**src/rtl/line_transform_engine_if.sv**
```systemverilog
`default_nettype none
// ============================================================================
//  Module      : line_transform_engine_if
//  Description : Bash-side and video-memory-side handshake bundle for the
//                line transform engine. The engine uses the slave view; the
//                surrounding system (bash stream + line writer) uses master.
//  Revision    : 1.0 - initial release
// ============================================================================
interface line_transform_engine_if #(
    parameter int LEN_W = 6
);
    // Bash -> engine
    logic              out_newASCII_ready;
    logic [7:0]        lineOut;
    logic [LEN_W-1:0]  out_lineLen;
    logic              lineOut_nextASCII;
    // Engine -> video memory
    logic              in_newASCII_ready;
    logic [7:0]        lineIn;
    logic              lineIn_nextASCII;
    logic              in_solved;
    logic              out_solved;

    modport slave (
        input  out_newASCII_ready,
        input  lineOut,
        input  out_lineLen,
        output lineOut_nextASCII,
        output in_newASCII_ready,
        output lineIn,
        input  lineIn_nextASCII,
        output in_solved,
        input  out_solved
    );

    modport master (
        output out_newASCII_ready,
        output lineOut,
        output out_lineLen,
        input  lineOut_nextASCII,
        input  in_newASCII_ready,
        input  lineIn,
        output lineIn_nextASCII,
        input  in_solved,
        output out_solved
    );
endinterface
`default_nettype wire

```
**src/rtl/line_transform_engine.sv**
```systemverilog
`default_nettype none
// ============================================================================
//  Module      : line_transform_engine
//  Description : Receives one 00-terminated line from bash into a buffer,
//                then presents one response line (echo / uppercase /
//                reversed / decimal length) to the video-memory writer.
//  Revision    : 1.0 - initial release
// ============================================================================
module line_transform_engine #(
    parameter int MAX_LEN = 32,
    parameter int LEN_W   = 6
) (
    input  wire logic              clk,
    input  wire logic              rst_n,
    input  wire logic [1:0]        mode,
    line_transform_engine_if.slave bus,
    output logic [LEN_W-1:0]       rx_len,
    output logic                   overflow,
    output logic                   busy
);

    localparam int IDX_W = (MAX_LEN > 1) ? $clog2(MAX_LEN) : 1;
    localparam logic [LEN_W-1:0] C_MAX_LEN = LEN_W'(MAX_LEN);

    typedef enum logic [2:0] {
        S_IDLE = 3'd0,
        S_RECV = 3'd1,
        S_GAP  = 3'd2,
        S_SEND = 3'd3,
        S_DONE = 3'd4
    } state_t;

    state_t            state_q, state_d;
    logic [1:0]        mode_q, mode_d;
    logic [LEN_W-1:0]  rx_len_q, rx_len_d;
    logic [LEN_W-1:0]  idx_q, idx_d;
    logic              ovf_q, ovf_d;
    logic              ack_q, ack_d;
    logic              rdy_q, rdy_d;
    logic              solved_q, solved_d;
    logic [7:0]        buf_q [0:MAX_LEN-1];

    logic              w_store;
    logic [LEN_W-1:0]  w_out_len;
    logic [LEN_W-1:0]  w_rd_idx;
    logic [7:0]        w_buf_byte;
    logic [7:0]        w_len8;
    logic [7:0]        w_tens;
    logic [7:0]        w_ones;
    logic [7:0]        w_char;
    logic              w_unused;

    // Length report is always two digits; other modes echo the stored count
    assign w_out_len = (mode_q == 2'd3) ? LEN_W'(2) : rx_len_q;

    // Next-state logic for the receive / present / complete sequence
    always_comb begin
        state_d  = state_q;
        mode_d   = mode_q;
        rx_len_d = rx_len_q;
        idx_d    = idx_q;
        ovf_d    = ovf_q;
        ack_d    = 1'b0;
        rdy_d    = rdy_q;
        solved_d = solved_q;
        w_store  = 1'b0;
        case (state_q)
            S_IDLE: begin
                if (bus.out_newASCII_ready) begin
                    mode_d   = mode;
                    rx_len_d = '0;
                    ovf_d    = 1'b0;
                    state_d  = S_RECV;
                end
            end
            S_RECV: begin
                // ack_q blocks a second capture of the same character
                if (bus.out_newASCII_ready && !ack_q) begin
                    ack_d = 1'b1;
                    if (bus.lineOut == 8'h00) begin
                        state_d = S_GAP;
                    end else if (rx_len_q < C_MAX_LEN) begin
                        w_store  = 1'b1;
                        rx_len_d = rx_len_q + LEN_W'(1);
                    end else begin
                        ovf_d = 1'b1;
                    end
                end
            end
            S_GAP: begin
                if (!bus.out_newASCII_ready) begin
                    rdy_d   = 1'b1;
                    idx_d   = '0;
                    state_d = S_SEND;
                end
            end
            S_SEND: begin
                if (idx_q < w_out_len) begin
                    if (bus.lineIn_nextASCII) begin
                        idx_d = idx_q + LEN_W'(1);
                    end
                end else begin
                    // terminator has been visible for this one cycle
                    rdy_d    = 1'b0;
                    solved_d = 1'b1;
                    state_d  = S_DONE;
                end
            end
            S_DONE: begin
                if (bus.out_solved) begin
                    solved_d = 1'b0;
                    state_d  = S_IDLE;
                end
            end
            default: state_d = S_IDLE;
        endcase
    end

    // Control registers with asynchronous clear
    always_ff @(posedge clk or negedge rst_n) begin
        if (!rst_n) begin
            state_q  <= S_IDLE;
            mode_q   <= 2'd0;
            rx_len_q <= '0;
            idx_q    <= '0;
            ovf_q    <= 1'b0;
            ack_q    <= 1'b0;
            rdy_q    <= 1'b0;
            solved_q <= 1'b0;
        end else begin
            state_q  <= state_d;
            mode_q   <= mode_d;
            rx_len_q <= rx_len_d;
            idx_q    <= idx_d;
            ovf_q    <= ovf_d;
            ack_q    <= ack_d;
            rdy_q    <= rdy_d;
            solved_q <= solved_d;
        end
    end

    // Line buffer; contents are don't-care after reset
    always_ff @(posedge clk) begin
        if (w_store) begin
            buf_q[rx_len_q[IDX_W-1:0]] <= bus.lineOut;
        end
    end

    // Reverse mode reads from the tail; others read straight through
    assign w_rd_idx   = (mode_q == 2'd2) ? (rx_len_q - LEN_W'(1) - idx_q) : idx_q;
    assign w_buf_byte = buf_q[w_rd_idx[IDX_W-1:0]];
    assign w_len8     = 8'(rx_len_q);
    assign w_tens     = w_len8 / 8'd10;
    assign w_ones     = w_len8 % 8'd10;

    // Response character for the current index
    always_comb begin
        w_char = w_buf_byte;
        case (mode_q)
            2'd1: begin
                if (w_buf_byte >= 8'h61 && w_buf_byte <= 8'h7A) begin
                    w_char = w_buf_byte - 8'h20;
                end
            end
            2'd3: w_char = (idx_q == '0) ? (8'h30 + w_tens) : (8'h30 + w_ones);
            default: w_char = w_buf_byte;
        endcase
    end

    assign bus.lineIn            = (state_q == S_SEND && idx_q < w_out_len) ? w_char : 8'h00;
    assign bus.lineOut_nextASCII = ack_q;
    assign bus.in_newASCII_ready = rdy_q;
    assign bus.in_solved         = solved_q;
    assign rx_len                = rx_len_q;
    assign overflow              = ovf_q;
    assign busy                  = (state_q != S_IDLE);

    // Bash length is informational; upper read-index bits beyond the buffer are unused
    assign w_unused = ^{bus.out_lineLen, w_rd_idx};

endmodule
`default_nettype wire

```
**src/flat_wrapper.sv**
```systemverilog
// flat-port wrapper written by rule: the top's interface ports become plain ports
module line_transform_engine_flat 
#(
    parameter int MAX_LEN = 32,
    parameter int LEN_W   = 6
)
  (clk, rst_n, mode, rx_len, overflow, busy, bus_out_newASCII_ready, bus_lineOut, bus_out_lineLen, bus_lineOut_nextASCII, bus_in_newASCII_ready, bus_lineIn, bus_lineIn_nextASCII, bus_in_solved, bus_out_solved);
  line_transform_engine_if #(.LEN_W(LEN_W)) bus_i ();
  input  wire logic clk;
  input  wire logic rst_n;
  input  wire logic [1:0] mode;
  output logic [LEN_W-1:0] rx_len;
  output logic overflow;
  output logic busy;
  input wire logic [$bits(bus_i.out_newASCII_ready)-1:0] bus_out_newASCII_ready;
  input wire logic [$bits(bus_i.lineOut)-1:0] bus_lineOut;
  input wire logic [$bits(bus_i.out_lineLen)-1:0] bus_out_lineLen;
  output wire logic [$bits(bus_i.lineOut_nextASCII)-1:0] bus_lineOut_nextASCII;
  output wire logic [$bits(bus_i.in_newASCII_ready)-1:0] bus_in_newASCII_ready;
  output wire logic [$bits(bus_i.lineIn)-1:0] bus_lineIn;
  input wire logic [$bits(bus_i.lineIn_nextASCII)-1:0] bus_lineIn_nextASCII;
  output wire logic [$bits(bus_i.in_solved)-1:0] bus_in_solved;
  input wire logic [$bits(bus_i.out_solved)-1:0] bus_out_solved;
  assign bus_i.out_newASCII_ready = bus_out_newASCII_ready;
  assign bus_i.lineOut = bus_lineOut;
  assign bus_i.out_lineLen = bus_out_lineLen;
  assign bus_lineOut_nextASCII = bus_i.lineOut_nextASCII;
  assign bus_in_newASCII_ready = bus_i.in_newASCII_ready;
  assign bus_lineIn = bus_i.lineIn;
  assign bus_i.lineIn_nextASCII = bus_lineIn_nextASCII;
  assign bus_in_solved = bus_i.in_solved;
  assign bus_i.out_solved = bus_out_solved;
  line_transform_engine #(.MAX_LEN(MAX_LEN), .LEN_W(LEN_W)) u_core (.clk(clk), .rst_n(rst_n), .mode(mode), .bus(bus_i), .rx_len(rx_len), .overflow(overflow), .busy(busy));
endmodule
```
**config.mk**
```make
export PLATFORM = asap7
export DESIGN_NAME = line_transform_engine_flat
export DESIGN_NICKNAME = d
export VERILOG_FILES = /design/src/rtl/line_transform_engine_if.sv /design/src/rtl/line_transform_engine.sv /design/src/flat_wrapper.sv
export SDC_FILE = /design/constraint.sdc
export NUM_CORES = 1
export LEC_CHECK = 0
export ABC_AREA = 1
export BUFFER_PORTS_ARGS = -buffer_cell BUFx4_ASAP7_75t_R
export CORE_MARGIN = 2
export CORE_UTILIZATION = 30
export CORNER = BC
export CTS_CLUSTER_DIAMETER = 20
export CTS_CLUSTER_SIZE = 16
export DETAILED_ROUTE_END_ITERATION = 7
export HOLD_SLACK_MARGIN = 8.0
export MAX_ROUTING_LAYER = M5
export PLACE_DENSITY_LB_ADDON = 0.25
export SLEW_MARGIN = 20
export SYNTH_ARGS = -nofsm -noshare
export SYNTH_HDL_FRONTEND = slang
export SYNTH_SLANG_ARGS = --single-unit
```
**constraint.sdc**
```tcl
# times in ps, capacitances in fF
create_clock -name clk -period 495 [get_ports clk]
set_clock_uncertainty 15 [all_clocks]
set_input_delay 49.5 -clock clk [delete_from_list [all_inputs] [get_ports clk]]
set_output_delay 49.5 -clock clk [all_outputs]
set_load 0.5 [all_outputs]
```
**asap7_excerpts/config.mk**
```make
# From asap7/config.mk (excerpt)
# The design's config.mk overrides what is set with ?=.
export DONT_USE_CELLS          = *x1p*_ASAP7* *xp*_ASAP7*
export DONT_USE_CELLS          += SDF* ICG*
export IO_PLACER_H             ?= M4
export IO_PLACER_V             ?= M5
export MIN_ROUTING_LAYER       ?= M2
export MIN_CLK_ROUTING_LAYER   ?= M4
export MAX_ROUTING_LAYER       ?= M7
```
**asap7_excerpts/tech.lef**
```lef
# From asap7/lef/asap7_tech_1x_201209.lef (excerpt)
LAYER M1
  TYPE ROUTING ;
  DIRECTION VERTICAL ;
  PITCH 0.036 ;
  WIDTH 0.018 ;
END M1
LAYER M2
  TYPE ROUTING ;
  DIRECTION HORIZONTAL ;
  WIDTH 0.018 ;
  PITCH 0.045 0.036 ;
END M2
LAYER M3
  TYPE ROUTING ;
  DIRECTION VERTICAL ;
  PITCH 0.036 ;
  WIDTH 0.018 ;
END M3
LAYER M4
  TYPE ROUTING ;
  DIRECTION HORIZONTAL ;
  PITCH 0.048 ;
  WIDTH 0.024 ;
END M4
LAYER M5
  TYPE ROUTING ;
  DIRECTION VERTICAL ;
  PITCH 0.048 ;
  WIDTH 0.024 ;
END M5
LAYER M6
  TYPE ROUTING ;
  DIRECTION HORIZONTAL ;
  PITCH 0.064 ;
  WIDTH 0.032 ;
END M6
LAYER M7
  TYPE ROUTING ;
  DIRECTION VERTICAL ;
  PITCH 0.064 ;
  WIDTH 0.032 ;
  TYPE ROUTING ;
  DIRECTION VERTICAL ;
END M7
# From asap7/lef/asap7sc7p5t_28_R_1x_220121a.lef (excerpt)
SITE asap7sc7p5t
  CLASS CORE ;
  SIZE 0.054 BY 0.270 ;
END asap7sc7p5t
```
**asap7_excerpts/setRC.tcl**
```tcl
# From asap7/setRC.tcl (excerpt)
# Resistance in kohm and capacitance in fF, per um of wire. Final timing uses extracted values instead.
set_layer_rc -layer M2 -resistance 4.62311E-02 -capacitance 1.84542E-01
set_layer_rc -layer M3 -resistance 3.63251E-02 -capacitance 1.53955E-01
set_layer_rc -layer M4 -resistance 2.03083E-02 -capacitance 1.89434E-01
set_layer_rc -layer M5 -resistance 1.93005E-02 -capacitance 1.71593E-01
set_layer_rc -layer M6 -resistance 1.18619E-02 -capacitance 1.76146E-01
set_layer_rc -layer M7 -resistance 1.25311E-02 -capacitance 1.47030E-01
set_wire_rc -signal -resistance 3.23151E-02 -capacitance 1.73323E-01
set_wire_rc -clock -resistance 5.13971E-02 -capacitance 1.44549E-01
```
**asap7_excerpts/cells.lib**
```liberty
/* Parts of the Liberty data used for synthesis and timing (excerpt, values as in the source).
   Cells: for some kinds of gate, the type with the most total area after synthesis of the first
   run. Some cells of the worst setup path after synthesis of the first run are included. Delay
   tables are given for some arcs of that path. The other tables are samples, cut to their first
   index points. All files have the units and conditions of the first. Other cells, attributes and
   tables are omitted. */
/* asap7/lib/NLDM/asap7sc7p5t_AO_RVT_FF_nldm_211120.lib.gz */
library (asap7sc7p5t_AO_RVT_FF_nldm_211120) {
  delay_model : table_lookup;
  capacitive_load_unit (1,ff);
  leakage_power_unit : "1pW";
  time_unit : "1ps";
  voltage_unit : "1V";
  input_threshold_pct_fall : 50;
  input_threshold_pct_rise : 50;
  nom_temperature : 0;
  nom_voltage : 0.77;
  output_threshold_pct_fall : 50;
  output_threshold_pct_rise : 50;
  slew_lower_threshold_pct_fall : 10;
  slew_lower_threshold_pct_rise : 10;
  slew_upper_threshold_pct_fall : 90;
  slew_upper_threshold_pct_rise : 90;
  operating_conditions (PVT_0P77V_0C) {
    process : 1;
    temperature : 0;
    voltage : 0.77;
  }
  cell (AO21x1_ASAP7_75t_R) {
    area : 0.08748;
    leakage_power () {
      value : 82.0151;
    }
    pin (Y) {
      direction : output;
      function : "(A1 * A2) + (B)";
    }
    pin (A1) {
      direction : input;
      capacitance : 0.620008;
    }
    pin (A2) {
      direction : input;
      capacitance : 0.634173;
    }
    pin (B) {
      direction : input;
      capacitance : 0.634463;
    }
  }
}
/* asap7/lib/NLDM/asap7sc7p5t_INVBUF_RVT_FF_nldm_220122.lib.gz */
library (asap7sc7p5t_INVBUF_RVT_FF_nldm_211120) {
  lu_table_template (delay_template_7x7_x1) {
    variable_1 : input_net_transition;
    variable_2 : total_output_net_capacitance;
  }
  cell (BUFx3_ASAP7_75t_R) {
    area : 0.08748;
    pin (Y) {
      direction : output;
      function : "A";
      timing () {
        related_pin : "A";
        timing_sense : positive_unate;
        timing_type : combinational;
        cell_rise (delay_template_7x7_x1) {
          index_1 ("5, 10, 20, 40, 80, 160, 320");
          index_2 ("1.44, 2.88, 5.76, 11.52, 23.04, 46.08, 92.16");
          values ( \
            "11.5991, 13.2707, 16.1685, 21.4832, 31.7658, 52.1587, 92.8633", \
            "13.1278, 14.7776, 17.6644, 22.9715, 33.2555, 53.6453, 94.3518", \
            "15.8255, 17.495, 20.3944, 25.6585, 35.9459, 56.3511, 97.0527", \
            "19.397, 21.1285, 24.0605, 29.4169, 39.6587, 60.0748, 100.767", \
            "24.01, 25.8579, 28.8689, 34.2457, 44.549, 64.9698, 105.804", \
            "29.7434, 31.8028, 35.0564, 40.4207, 50.6544, 71.1613, 111.883", \
            "36.184, 38.5544, 42.1955, 48.0169, 58.3653, 78.6883, 119.356" \
          );
        }
      }
    }
    pin (A) {
      direction : input;
      capacitance : 0.693513;
    }
  }
}
/* asap7/lib/NLDM/asap7sc7p5t_OA_RVT_FF_nldm_211120.lib.gz */
library (asap7sc7p5t_OA_RVT_FF_nldm_211120) {
  cell (OA21x2_ASAP7_75t_R) {
    area : 0.10206;
    leakage_power () {
      value : 118.393;
    }
    pin (Y) {
      direction : output;
      function : "(A1 * B) + (A2 * B)";
    }
    pin (A1) {
      direction : input;
      capacitance : 0.618357;
    }
    pin (A2) {
      direction : input;
      capacitance : 0.64849;
    }
    pin (B) {
      direction : input;
      capacitance : 0.636321;
    }
  }
}
/* asap7/lib/NLDM/asap7sc7p5t_SIMPLE_RVT_FF_nldm_211120.lib.gz */
library (asap7sc7p5t_SIMPLE_RVT_FF_nldm_250407) {
  lu_table_template (delay_template_7x7) {
    variable_1 : input_net_transition;
    variable_2 : total_output_net_capacitance;
  }
  power_lut_template (power_template_7x7) {
    variable_1 : input_transition_time;
    variable_2 : total_output_net_capacitance;
  }
  cell (NAND2x1_ASAP7_75t_R) {
    area : 0.08748;
    cell_leakage_power : 73.0228;
    leakage_power () {
      value : 73.0228;
    }
    pin (Y) {
      direction : output;
      function : "(!A) + (!B)";
      internal_power () {
        related_pin : "B";
        rise_power (power_template_7x7) {
          index_1 ("5, 10, 20");
          index_2 ("0.72, 1.44");
          values ( \
            "0.258992, 0.283162", \
            "0.236216, 0.257186", \
            "0.228164, 0.240709" \
          );
        }
      }
    }
    pin (A) {
      direction : input;
      capacitance : 1.07898;
    }
    pin (B) {
      direction : input;
      capacitance : 1.08055;
    }
  }
  cell (NAND2x2_ASAP7_75t_R) {
    area : 0.1458;
    pin (Y) {
      direction : output;
      function : "(!A) + (!B)";
      timing () {
        related_pin : "B";
        timing_sense : negative_unate;
        timing_type : combinational;
        cell_rise (delay_template_7x7) {
          index_1 ("5, 10, 20, 40, 80, 160, 320");
          index_2 ("1.44, 2.88, 5.76, 11.52, 23.04, 46.08, 92.16");
          values ( \
            "6.34255, 8.44249, 12.4331, 20.1678, 35.4578, 65.9191, 126.773", \
            "7.92297, 10.0419, 14.0515, 21.8378, 37.182, 67.673, 128.519", \
            "10.1703, 12.9648, 17.418, 25.23, 40.6147, 71.1516, 132.055", \
            "13.4707, 17.103, 22.9483, 32.1045, 47.5638, 78.1597, 139.102", \
            "18.4065, 23.1983, 30.8732, 42.9056, 61.3501, 92.3147, 153.208", \
            "26.0384, 32.2279, 42.4121, 58.3301, 82.613, 119.963, 181.664", \
            "38.362, 46.5426, 59.8287, 80.7345, 113.105, 162.384, 237.035" \
          );
        }
      }
    }
    pin (A) {
      direction : input;
      capacitance : 2.09909;
    }
    pin (B) {
      direction : input;
      capacitance : 2.22176;
    }
  }
  cell (NOR2x2_ASAP7_75t_R) {
    area : 0.1458;
    pin (Y) {
      direction : output;
      function : "(!A * !B)";
      timing () {
        related_pin : "B";
        timing_sense : negative_unate;
        timing_type : combinational;
        cell_fall (delay_template_7x7) {
          index_1 ("5, 10, 20, 40, 80, 160, 320");
          index_2 ("1.44, 2.88, 5.76, 11.52, 23.04, 46.08, 92.16");
          values ( \
            "5.86813, 7.70801, 11.1926, 17.9782, 31.4243, 58.2218, 111.784", \
            "7.20706, 9.18673, 12.7118, 19.545, 33.0224, 59.8424, 113.377", \
            "8.93499, 11.553, 15.7468, 22.679, 36.2024, 63.0602, 116.682", \
            "11.2469, 14.6501, 20.1329, 28.7236, 42.6161, 69.531, 123.135", \
            "14.3224, 18.793, 26.023, 37.358, 54.6758, 82.4575, 136.105", \
            "18.4472, 24.3319, 33.7411, 48.7668, 71.5415, 106.529, 162.142", \
            "23.7494, 31.6237, 44.0818, 63.6772, 93.9787, 140.067, 210.148" \
          );
        }
      }
    }
    pin (A) {
      direction : input;
      capacitance : 2.10831;
    }
    pin (B) {
      direction : input;
      capacitance : 2.22658;
    }
  }
}
/* asap7/lib/NLDM/asap7sc7p5t_SEQ_RVT_FF_nldm_220123.lib */
library (asap7sc7p5t_SEQ_RVT_FF_nldm_220123) {
  power_lut_template (passive_power_template_7x1) {
    variable_1 : input_transition_time;
  }
  cell (DFFHQNx1_ASAP7_75t_R) {
    area : 0.2916;
    leakage_power () {
      value : 150.698;
    }
    pin (QN) {
      direction : output;
      function : "IQN";
    }
    pin (CLK) {
      direction : input;
      capacitance : 0.52201;
      internal_power () {
        when : "(!D * !QN)";
        fall_power (passive_power_template_7x1) {
          index_1 ("5, 10");
          values ( \
            "0.729938, 0.724046" \
          );
        }
      }
    }
    pin (D) {
      direction : input;
      capacitance : 0.62135;
    }
    ff (IQN,IQNN) {
      clocked_on : "CLK";
      next_state : "!D";
    }
  }
}
```
* Use of the excerpt's cells after synthesis of the first run
Instances and area:
- DFFHQNx1 | number 256, area 74.650 µm²
- NAND2x1 | number 296, area 25.894 µm²
- AO21x1 | number 238, area 20.820 µm²
- OA21x2 | number 139, area 14.186 µm²
- BUFx3 | number 29, area 2.537 µm²
- NAND2x2 | number 12, area 1.750 µm²
- NOR2x2 | number 4, area 0.583 µm²
- types not in the excerpt (34) | number 693, area 73.935 µm²
- total | number 1667, area 214.355 µm²

* Worst setup path after synthesis of the first run, arc by arc
OpenSTA, ideal clock, no wires.
Start of the path: kind reg-to-output, launch clock arrival 0.0 ps
Arc by arc:
- DFFASRHQNx1 | pins CLK->QN, edge in and out rise->fall, input slew 0.0 ps, load capacitance 1.33 fF, cell delay 38.3 ps, output arrival 38.3 ps
- BUFx6f | pins A->Y, edge in and out fall->fall, input slew 18.3 ps, load capacitance 7.03 fF, cell delay 18.2 ps, output arrival 56.5 ps
- INVx2 | pins A->Y, edge in and out fall->rise, input slew 9.7 ps, load capacitance 4.21 fF, cell delay 10.2 ps, output arrival 66.6 ps
- NOR2x2 | pins B->Y, edge in and out rise->fall, input slew 14.5 ps, load capacitance 2.91 fF, cell delay 10.3 ps, output arrival 76.9 ps
- INVx1 | pins A->Y, edge in and out fall->rise, input slew 13.5 ps, load capacitance 1.65 fF, cell delay 10.3 ps, output arrival 87.3 ps
- FAx1 | pins CI->SN, edge in and out rise->fall, input slew 13.3 ps, load capacitance 2.27 fF, cell delay 48.3 ps, output arrival 135.5 ps
- OAI21x1 | pins A1->Y, edge in and out fall->rise, input slew 41.2 ps, load capacitance 6.29 fF, cell delay 33.5 ps, output arrival 169.0 ps
- BUFx3 | pins A->Y, edge in and out rise->rise, input slew 47.0 ps, load capacitance 10.42 fF, cell delay 29.2 ps, output arrival 198.3 ps
- BUFx4f | pins A->Y, edge in and out rise->rise, input slew 24.5 ps, load capacitance 11.87 fF, cell delay 24.0 ps, output arrival 222.2 ps
- AOI211x1 | pins C->Y, edge in and out rise->fall, input slew 21.1 ps, load capacitance 1.22 fF, cell delay 11.2 ps, output arrival 233.4 ps
- OAI21x1 | pins A1->Y, edge in and out fall->rise, input slew 23.7 ps, load capacitance 1.22 fF, cell delay 14.0 ps, output arrival 247.4 ps
- AOI21x1 | pins A1->Y, edge in and out rise->fall, input slew 16.9 ps, load capacitance 1.22 fF, cell delay 10.4 ps, output arrival 257.8 ps
- OAI21x1 | pins A1->Y, edge in and out fall->rise, input slew 12.7 ps, load capacitance 1.08 fF, cell delay 10.8 ps, output arrival 268.6 ps
- NAND2x1 | pins B->Y, edge in and out rise->fall, input slew 17.0 ps, load capacitance 1.76 fF, cell delay 10.2 ps, output arrival 278.7 ps
- NOR2x1 | pins B->Y, edge in and out fall->rise, input slew 13.3 ps, load capacitance 1.92 fF, cell delay 11.6 ps, output arrival 290.3 ps
- INVx1 | pins A->Y, edge in and out rise->fall, input slew 16.0 ps, load capacitance 1.10 fF, cell delay 8.1 ps, output arrival 298.5 ps
- NOR2x1 | pins B->Y, edge in and out fall->rise, input slew 9.6 ps, load capacitance 1.24 fF, cell delay 8.7 ps, output arrival 307.2 ps
- OAI21x1 | pins A1->Y, edge in and out rise->fall, input slew 11.5 ps, load capacitance 2.22 fF, cell delay 10.1 ps, output arrival 317.2 ps
- NAND2x2 | pins B->Y, edge in and out fall->rise, input slew 16.1 ps, load capacitance 0.50 fF, cell delay 7.6 ps, output arrival 324.9 ps
End of the path: data arrival time 324.9 ps, data required time 430.5 ps, path slack 105.6 ps

==> flow_metrics.tcl, run 1 <==
set metrics [dict create \
    max_cap_violations 0 \
    crit_family "compound AO/OA/AOI/OAI gates" \
    place_ws_ps 43.2 \
    cp-startpoint "u_core.mode_q[1]" \
    run_status "complete, no violations" \
    vias 14600 \
    rsz0062_at_grt "true" \
    path_buf_inv 4 \
    p_leak_nw 146 \
    numCtsBuffers 21 \
    place.gp.congestion 0.616 \
    fin_crit_ps 485 \
    die-area_sq_um 944 \
    tritoncts "built" \
    gr-max-usage-layer "M2" \
    cts_num_sinks 277 \
    synth_area_sq_um 214 \
    grt_max_degree 60 \
    setup_slack_ps 10.3 \
    r2r_start "u_core.state_q[0]" \
    hold_viol_final 0 \
    setup.worst_path.class "register to output pin" \
    chipHeight_microns 30.7 \
    cts_buffer_depth 3 \
    drc 0 \
    max_stage_delay_ps 53 \
    crit_chain "BUFx3 > OAI21x1 > OAI21x1 > BUFx24 > AO21x1 > AOI21x1 > OAI21x1 > AOI21x1 > OAI21x1 > NAND2x1 > NOR2x1 > INVx1 > NOR2x1 > OAI21x1 > NAND2x2 > BUFx4" \
    gr-usage-m3_pct 13.3 \
    syn_inst 1667 \
    power.density_mw_per_mm2 20400 \
    seq_area_frac_synth_pct 38.5 \
    root_buffer "BUFx8" \
    area_growth_pct 7.67 \
    worstPathArrival_ps 420 \
    htree_levels 1 \
    firstDrtPassIters 4 \
    die_w_microns 30.7 \
    grt_pass1_vias 12800 \
    fmax_mhz 2060 \
    design_area_sq_um 231 \
    period_share_pct 97.9 \
    drive_gt1_share_pct 20.2 \
    peakVddDrop_v 0.00786 \
    grt_first_pass_wirelength_mm 7.80 \
    avgSynthCellArea_sq_um 0.129 \
    worstHoldPathType "input pin to async pin" \
    worst_pin_slew_ps 179 \
    postPlaceCellArea_sq_um 219 \
    synth_seq_cells 277 \
    ys_async_sr_fraction_pct 7.58 \
    crit_slowest_cell "DFFASRHQNx1" \
    relSlewSlack_pct 44.0 \
    crit_fanout 59 \
    n_antenna_cell 0 \
    grt_use_m4_pct 0.812 \
    ant_nets 0 \
    ios 40 \
    maxSlewViolCount 0 \
    routed_wl_mm 5.36 \
    setup_viol 0 \
    cp-end-kind "output pin" \
    nets 1720 \
    overflow 0 \
    rows 98 \
    portBuffers 33 \
    design.core.area_sq_um 706 \
    grt_usage_pct 8.66 \
    wl_per_cell_microns 2.75 \
    cp-start-kind "register" \
    via_per_inst 7.50 \
    critPathMostFrequentCell "OAI21x1" \
    worst_ep_required_time_ps 431 \
    use_m2_pct 17.0 \
    hpwl_mm 3.36 \
    initial_utilization_pct 30.4 \
    clkTransAtPathRegs_ps 11 \
    fin_util_pct 32.7 \
    setup_tns_ps 0 \
    ys.flop_type "DFFHQNx1" \
    clk_latency_ps 71 \
    ys_warn_count 1 \
    drtIter0Drc 166 \
    synth_cell_types 41 \
]
## tightest hold or removal path: stages
cell and delay (ps):
BUFx2 10, BUFx2 11, BUFx4 16, BUFx2 34
## synth_stat cells (2+ instances only)
cell | n | area share (%)
NOR2x2 | 4 | 0.27
DFFHQNx1 | 256 | 35
INVx3 | 5 | 0.17
XOR2x2 | 9 | 0.67
AO21x1 | 238 | 9.7
NAND2x2 | 12 | 0.82
OR5x1 | 2 | 0.11
BUFx3 | 29 | 1.2
XNOR2x1 | 2 | 0.16
OAI21x1 | 119 | 6.5
AND3x1 | 34 | 1.4
OA21x2 | 139 | 6.6
NAND2x1 | 296 | 12
OR4x1 | 4 | 0.19
BUFx6f | 11 | 0.75
INVx1 | 64 | 1.3
BUFx4f | 10 | 0.54
AO32x1 | 2 | 0.11
XNOR2x2 | 2 | 0.15
INVx2 | 6 | 0.16
DFFASRHQNx1 | 21 | 3.7
OA211x2 | 4 | 0.22
AND2x2 | 13 | 0.53
BUFx2 | 79 | 2.7
AOI22x1 | 2 | 0.14
NOR2x1 | 120 | 4.9
AOI21x1 | 168 | 9.1
AOI211x1 | 3 | 0.24
## stage by stage
step / instances / hold slack [ps] / total power, mW
6_report: 1947 / 11.3 / 4.72
5_1_grt: 1947 / 9.64 / 4.88
4_1_cts: 1934 / 8.16 / 4.66
3_5_place_dp: 1873 / 24.3 / 3.90
3_3_place_gp: 1873 / 23.6 / 3.89
2_1_floorplan: 1687 / 17.6 / 3.49
## worst paths after layout
kind | slack, ps | end | cells after the start
setup / recovery | 10 | bus_lineIn[5] | 16
hold / removal | 11 | u_core.mode_q[0] | 4
setup reg to reg | 118 | u_core.buf_q[2][0] | 9
hold reg to reg | 28 | u_core.buf_q[4][5] | 2
max in group asynchronous | 433 | u_core.rx_len[2] | 4
min in group clk | 14 | u_core.bus.lineOut_nextASCII | 4
## report_power, final
group          internal [mW]  switching, mW  total (mW)
Combinational           1.14           1.72        2.87
Sequential              1.06         0.0977        1.16
Clock                  0.373          0.323       0.696
## sequential cells by signal, indices dropped and copies added, names as in the netlist
register                      flops
u_core.buf_q                    256
u_core.idx_q                      6
u_core.rx_len                     6
u_core.state_q                    3
u_core.mode_q                     2
u_core.bus.in_newASCII_ready      1
u_core.bus.in_solved              1
u_core.bus.lineOut_nextASCII      1
u_core.overflow                   1
## cell type report
| cell class | count | area (sq um) |
|---|---|---|
| Fill cell | 3186 | 475 |
| Multi-Input combinational cell | 1184 | 117 |
| Sequential cell | 277 | 82.6 |
| Timing Repair Buffer | 117 | 12.4 |
| Tap cell | 246 | 7.17 |
| Clock buffer | 24 | 6.52 |
| Inverter | 76 | 3.63 |
| Tie cell | 21 | 0.919 |
| Clock inverter | 2 | 0.467 |
## cell families after synthesis
family                     share of synthesized area, %
AOI/OAI and AO/OA                                  32.8
xor gates and xnor gates                           1.07
adders and majority gates                         0.156
buffers and inverters                              6.84
DFF                                                38.5
other                                            0.0204
and+or+nand+nor                                    20.6
## placed cells by master (no fill, tap or decap), types with 7 or more instances in the layout
cell type / n
DFFASRHQNx1: 21
BUFx16f: 18
NOR2x1: 120
BUFx4: 34
TIEHIx1: 21
AOI21x1: 168
XOR2x2: 9
OA21x2: 139
INVx1: 63
BUFx3: 42
AO21x1: 238
BUFx2: 24
NAND2x2: 13
AND3x1: 34
BUFx6f: 12
NAND2x1: 295
AND2x2: 13
INVx2: 7
DFFHQNx1: 256
OAI21x1: 119
## what timing repair did
action / in CTS / in global routing
gates resized for setup: 9 / 7
setup buffers: 13 / 13
setup endpoints to repair: 3 / 1
hold buffers: 21 / 0
pin swaps: 5 / 12
cloned: 1 / 1
endpoints found under the hold margin: 81 / 0
## layer usage
layer	wire (microns)	vias to the layer above	share of wire [%]
M3	2580	524	48
M1	-	5579	-
M7	0	-	0
M6	0	0	0
M5	127	0	2.4
M2	2410	8432	45
M4	243	76	4.5
Note: power is estimated with default switching activity, not from simulation.
==> run 2, diff against run 1 <==
--- a/config.mk
+++ b/config.mk
@@ -6,13 +6,14 @@
 export NUM_CORES = 1
 export LEC_CHECK = 0
 export ABC_AREA = 1
-export BUFFER_PORTS_ARGS = -buffer_cell BUFx4_ASAP7_75t_R
 export CORE_MARGIN = 2
 export CORE_UTILIZATION = 30
 export CORNER = BC
+export CTS_BUF_LIST = BUFx16f_ASAP7_75t_R
 export CTS_CLUSTER_DIAMETER = 20
 export CTS_CLUSTER_SIZE = 16
 export DETAILED_ROUTE_END_ITERATION = 7
+export DONT_BUFFER_PORTS = 1
 export HOLD_SLACK_MARGIN = 8.0
 export MAX_ROUTING_LAYER = M5
 export PLACE_DENSITY_LB_ADDON = 0.25
==> run 2 against run 1 <==
  * Maximum frequency grew 2.2%
  * Global-route usage grew 0.18 points
  * Combinational power shrank 7%
  * Sequential cell count is the same
  * Hold slack gained 2.2 ps
  * Power shrank 3.5%
  * Count of clock-buffer cells in the layout shrank 3
  * Largest cell class unchanged
==> flow_metrics.tcl, run 2 (same netlist as run 1, synthesis figures left out) <==
set metrics [dict create \
    run_status "complete, no violations" \
    relSlewSlack_pct 44.4 \
    cts_num_sinks 277 \
    overflow 0 \
    fin_util_pct 32.0 \
    root_buffer "BUFx16f" \
    clk_latency_ps 58 \
    design.core.area_sq_um 706 \
    rows 98 \
    setup_slack_ps 20.8 \
    grt_max_degree 44 \
    maxSlewViolCount 0 \
    dr_wl_m3_mm 2.62 \
    instances_no_fill 1904 \
    area_growth_pct 5.21 \
    chipHeight_microns 30.7 \
    crit_fanout 43 \
    place_ws_ps 58.0 \
    setup_tns_ps 0 \
    wl_m4_microns 351 \
    postPlaceCellArea_sq_um 215 \
    drt-m2-wl_mm 2.37 \
    worst_pin_slew_ps 178 \
    via_per_inst 7.65 \
    die_w_microns 30.7 \
    ios 40 \
    largest_reg_flops 256 \
    worstHoldPathType "input pin to register" \
    worst_ep_required_time_ps 431 \
    worstPathArrival_ps 410 \
    design_area_sq_um 226 \
    cts_buffer_depth 3 \
    hold_viol_final 0 \
    htree_levels 1 \
    n_antenna_cell 0 \
    nets 1677 \
    cp-end-kind "output pin" \
    period_share_pct 95.8 \
    drive_gt1_share_pct 17.8 \
    hpwl_mm 3.40 \
    power.density_mw_per_mm2 20200 \
    vias 14600 \
    whs_ps 13.5 \
    drtIter0Drc 267 \
    fmax_mhz 2110 \
    drc 0 \
    fin_crit_ps 474 \
    routed_wl_mm 5.48 \
    p_leak_nw 141 \
    tritoncts "built" \
    setup.worst_path.class "register to output pin" \
    peakVddDrop_v 0.00650 \
    wl_per_cell_microns 2.88 \
    grt_usage_pct 8.84 \
    grt_first_pass_wirelength_mm 7.90 \
    max_cap_violations 0 \
    clkTransAtPathRegs_ps 13 \
    place_inst 1837 \
    setup_viol 0 \
    cp-start-kind "register" \
    firstDrtPassIters 4 \
    layout_commonest_cell "NAND2x1" \
    grt_pass1_vias 12500 \
    die-area_sq_um 944 \
    place.gp.congestion 0.611 \
    ant_nets 0 \
    initial_utilization_pct 30.4 \
    numCtsBuffers 21 \
    p_total_mw 4.55 \
    mostFrequentLayoutCells "NAND2x1 (295), DFFHQNx1 (256), AO21x1 (238), AOI21x1 (168), OA21x2 (139)" \
    portBuffers 0 \
]
[run 2: cell types whose count changed in the layout (fill, tap and decap cells not counted), sizes merged]
| cell | delta |
|---|---|
| INV | +4 |
| BUF | -47 |
[run 2: final timing paths]
kind,start,endpoint,slack (ps),cells after the start
setup / recovery,u_core.idx_q[0],bus_lineIn[5],21,18
hold / removal,bus_lineOut[2],u_core.buf_q[24][2],14,2
setup reg to reg,u_core.state_q[0],u_core.buf_q[21][5],127,8
hold reg to reg,u_core.buf_q[0][7],u_core.buf_q[0][7],28,2
max in group asynchronous,rst_n,u_core.state_q[0],425,4
min in group asynchronous,rst_n,u_core.mode_q[0],18,4
[run 2: cell type report]
| type | count | area (sq um) |
|---|---|---|
| Clock buffer | 21 | 6.74 |
| Clock inverter | 5 | 0.496 |
| Tie cell | 21 | 0.919 |
| Multi-Input combinational cell | 1184 | 117 |
| Timing Repair inverter | 1 | 0.0875 |
| Fill cell | 3138 | 480 |
| Timing Repair Buffer | 73 | 6.77 |
| Tap cell | 246 | 7.17 |
| Sequential cell | 277 | 82.6 |
| Inverter | 76 | 3.65 |
[run 2: layer usage]
metal  global-route usage [%]  part of all wire (%)
M2                       16.9                    43
M4                       1.32                   6.4
M3                       13.6                    48
M7                          -                     0
M6                          -                     0
M5                       1.13                   2.5
[run 2: what timing repair did]
action | CTS | global route
gates resized for setup | 1 | 2
pin swaps | 0 | 3
endpoints found under the setup margin | 1 | 1
hold buffers | 30 | 0
hold endpoints to repair | 210 | 0
gates cloned | 0 | 1
setup buffers | 1 | 9
[run 2: power breakdown]
group | switching [mW] | total, mW | internal [mW] | leakage [nW]
registers | 0.103 | 1.16 | 1.06 | 35.7
logic | 1.69 | 2.68 | 0.987 | 98.3
clock network | 0.321 | 0.711 | 0.389 | 7.05
total | 2.12 | 4.55 | 2.43 | 141
[run 2: critical path: stages (launching register included)]
cell	delay [ps]
DFFASRHQNx1	46
INVx2	15
NOR2x2	12
INVx1	13
FAx1	30
BUFx3	19
NAND2x1	13
NAND2x2	9
BUFx6f	25
AOI21x1	22
NAND2x1	10
AOI21x1	13
OAI21x1	12
AOI21x1	13
NOR2x1	21
NAND3x1	18
NOR2x1	13
OAI21x1	15
NAND2x2	8
==> run 3, diff against run 2 <==
--- a/config.mk
+++ b/config.mk
@@ -10,13 +10,13 @@
 export CORE_UTILIZATION = 30
 export CORNER = BC
 export CTS_BUF_LIST = BUFx16f_ASAP7_75t_R
-export CTS_CLUSTER_DIAMETER = 20
 export CTS_CLUSTER_SIZE = 16
 export DETAILED_ROUTE_END_ITERATION = 7
 export DONT_BUFFER_PORTS = 1
 export HOLD_SLACK_MARGIN = 8.0
 export MAX_ROUTING_LAYER = M5
 export PLACE_DENSITY_LB_ADDON = 0.25
+export RECOVER_POWER = 100
 export SLEW_MARGIN = 20
 export SYNTH_ARGS = -nofsm -noshare
 export SYNTH_HDL_FRONTEND = slang
==> run 3 against run 2 <==
  * Final area fell by 0.30%
  * Final cell count did not move
  * Sequential cell count did not move
  * Sequential share of layout area rose by 0.11 points
  * Power fell by 0.12%
  * Sequential power barely moved
  * Worst setup slack improved by 0.054 ps
  * Global-route usage did not move
==> flow_metrics.tcl, run 3 (same netlist as run 1, synthesis figures left out) <==
set metrics [dict create \
    highest_layer "M5" \
    grt_max_degree 44 \
    n_antenna_cell 0 \
    grt_usage_pct 8.84 \
    die-area_sq_um 944 \
    relSlewSlack_pct 44.1 \
    layout_commonest_cell "NAND2x1" \
    clkTransAtPathRegs_ps 14 \
    grt_pass1_vias 12500 \
    p_leak_nw 140 \
    hold_viol_final 0 \
    wl_per_cell_microns 2.89 \
    setup.worst_path.class "register to output pin" \
    routed_wl_mm 5.51 \
    hpwl_mm 3.40 \
    drtIter0Drc 263 \
    tritoncts "built" \
    ios 40 \
    setup_viol 0 \
    r2r_slack_ps 77 \
    clk_latency_ps 59 \
    place.gp.congestion 0.611 \
    crit_fanout 9 \
    design.core.area_sq_um 706 \
    dr_wl_m3_mm 2.64 \
    numCtsBuffers 21 \
    cp-end-kind "output pin" \
    mostFrequentLayoutCells "NAND2x1 (303), DFFHQNx1 (256), AO21x1 (238), AOI21x1 (168), OA21x2 (139)" \
    worstPathArrival_ps 410 \
    fmax_mhz 2110 \
    drive_gt1_share_pct 17.0 \
    overflow 0 \
    vias 14600 \
    maxSlewViolCount 0 \
    internal_power_mw 2.43 \
    worstHoldPathType "input pin to register" \
    portBuffers 0 \
    via_per_inst 7.67 \
    peakVddDrop_v 0.00651 \
    period_share_pct 95.8 \
    power.density_mw_per_mm2 20200 \
    largest_reg_flops 256 \
    max_cap_violations 0 \
    chipHeight_microns 30.7 \
    switchingPower_mw 2.12 \
    grt_first_pass_wirelength_mm 7.90 \
    fin_crit_ps 474 \
    cts_buffer_depth 3 \
    drc 0 \
    fin_util_pct 31.9 \
    p_seq_share_pct 25.5 \
    worst_pin_slew_ps 179 \
    instances_no_fill 1904 \
    firstDrtPassIters 3 \
    worst_ep_required_time_ps 431 \
    root_buffer "BUFx16f" \
    wl_m4_microns 354 \
    p_sw_share_pct 46.5 \
    initial_utilization_pct 30.4 \
    cts_num_sinks 277 \
    clock_power_share_pct 15.7 \
    htree_levels 1 \
    run_status "complete, no violations" \
    filler_cell_count 3147 \
    area_growth_pct 4.89 \
    nets 1677 \
    combinationalPowerShare_pct 58.8 \
    cp-start-kind "register" \
    rows 98 \
    place_inst 1837 \
    die_w_microns 30.7 \
    drt-m2-wl_mm 2.38 \
    ant_nets 0 \
]
==> run 3: cell count changes in the layout (fill, tap and decap cells not counted), moves of 3 or more <==
cell,delta
BUFx3,-4
INVx2,-3
NAND2x2,-8
BUFx2,+5
NAND2x1,+8
INVx1,+4
==> run 3: timing repair <==
action,CTS,global route
setup buffers,1,9
gates resized for setup,1,2
hold buffers,30,0
pin swaps,0,3
endpoints found under the hold margin,210,0
setup endpoints to repair,1,1
cloned,0,1
==> run 3: power groups by stage <==
stage	registers (mW)	logic [mW]	clock network, mW
finish	1.16	2.67	0.712
global route	1.17	2.79	0.746
CTS	1.17	2.65	0.720
detailed placement	1.20	2.61	0
global placement	1.19	2.61	0
floorplan	1.17	2.32	0
==> run 3: cell type report <==
cell class,count,area (sq um),share of cell area (%)
clock inverters,5,0.496,0.220
tie cells,21,0.919,0.409
clock buffers,21,6.74,3.00
flip-flops and latches,277,82.6,36.7
repair inverters,1,0.0875,0.0389
multi-input cells,1184,117,51.9
repair buffers,73,6.63,2.95
inverters,76,3.57,1.59
well taps,246,7.17,3.19
==> run 3: final timing paths <==
kind	startpoint	endpoint	depth (start not counted)
worst max-delay path	u_core.idx_q[0]	bus_lineIn[5]	19
worst min-delay path	bus_lineOut[2]	u_core.buf_q[24][2]	2
worst max register to register	u_core.state_q[0]	u_core.buf_q[16][6]	9
worst min register to register	u_core.buf_q[0][7]	u_core.buf_q[0][7]	2
max in group asynchronous	rst_n	u_core.state_q[0]	4
min in group asynchronous	rst_n	u_core.idx_q[1]	4
==> run 3: per-stage QoR <==
stage | setup TNS (ps) | setup WS [ps] | total power [mW] | cell area (sq um) | hold WS, ps
after floorplan | 0 | 106 | 3.49 | 215 | 17.6
after global placement | 0 | 54.8 | 3.80 | 215 | 18.3
after detailed placement | 0 | 58.0 | 3.81 | 215 | 18.2
after CTS | 0 | 0.519 | 4.53 | 225 | 8.44
after global routing | -0.169 | -0.169 | 4.70 | 225 | 9.99
final | 0 | 20.9 | 4.55 | 225 | 13.4
==> run 3: routing by layer <==
metal / vias to the layer above / global-route usage, %
M1: 5494 / -
M2: 8411 / 16.9
M3: 625 / 13.6
M4: 76 / 1.32
M5: 0 / 1.13
M6: 0 / -
M7: - / -
==> run 3: worst max-delay path, stage by stage (launching register included) <==
cell	delay, ps
DFFASRHQNx1	46
INVx2	15
NOR2x2	12
INVx1	13
FAx1	30
BUFx3	19
OAI21x1	22
BUFx3	22
BUFx3	21
AOI21x1	11
NAND2x1	14
AOI21x1	14
OAI21x1	13
AOI21x1	9
NOR2x1	21
NOR2x1	15
NAND2x1	11
OAI21x1	8
OAI21x1	14
NAND2x2	8
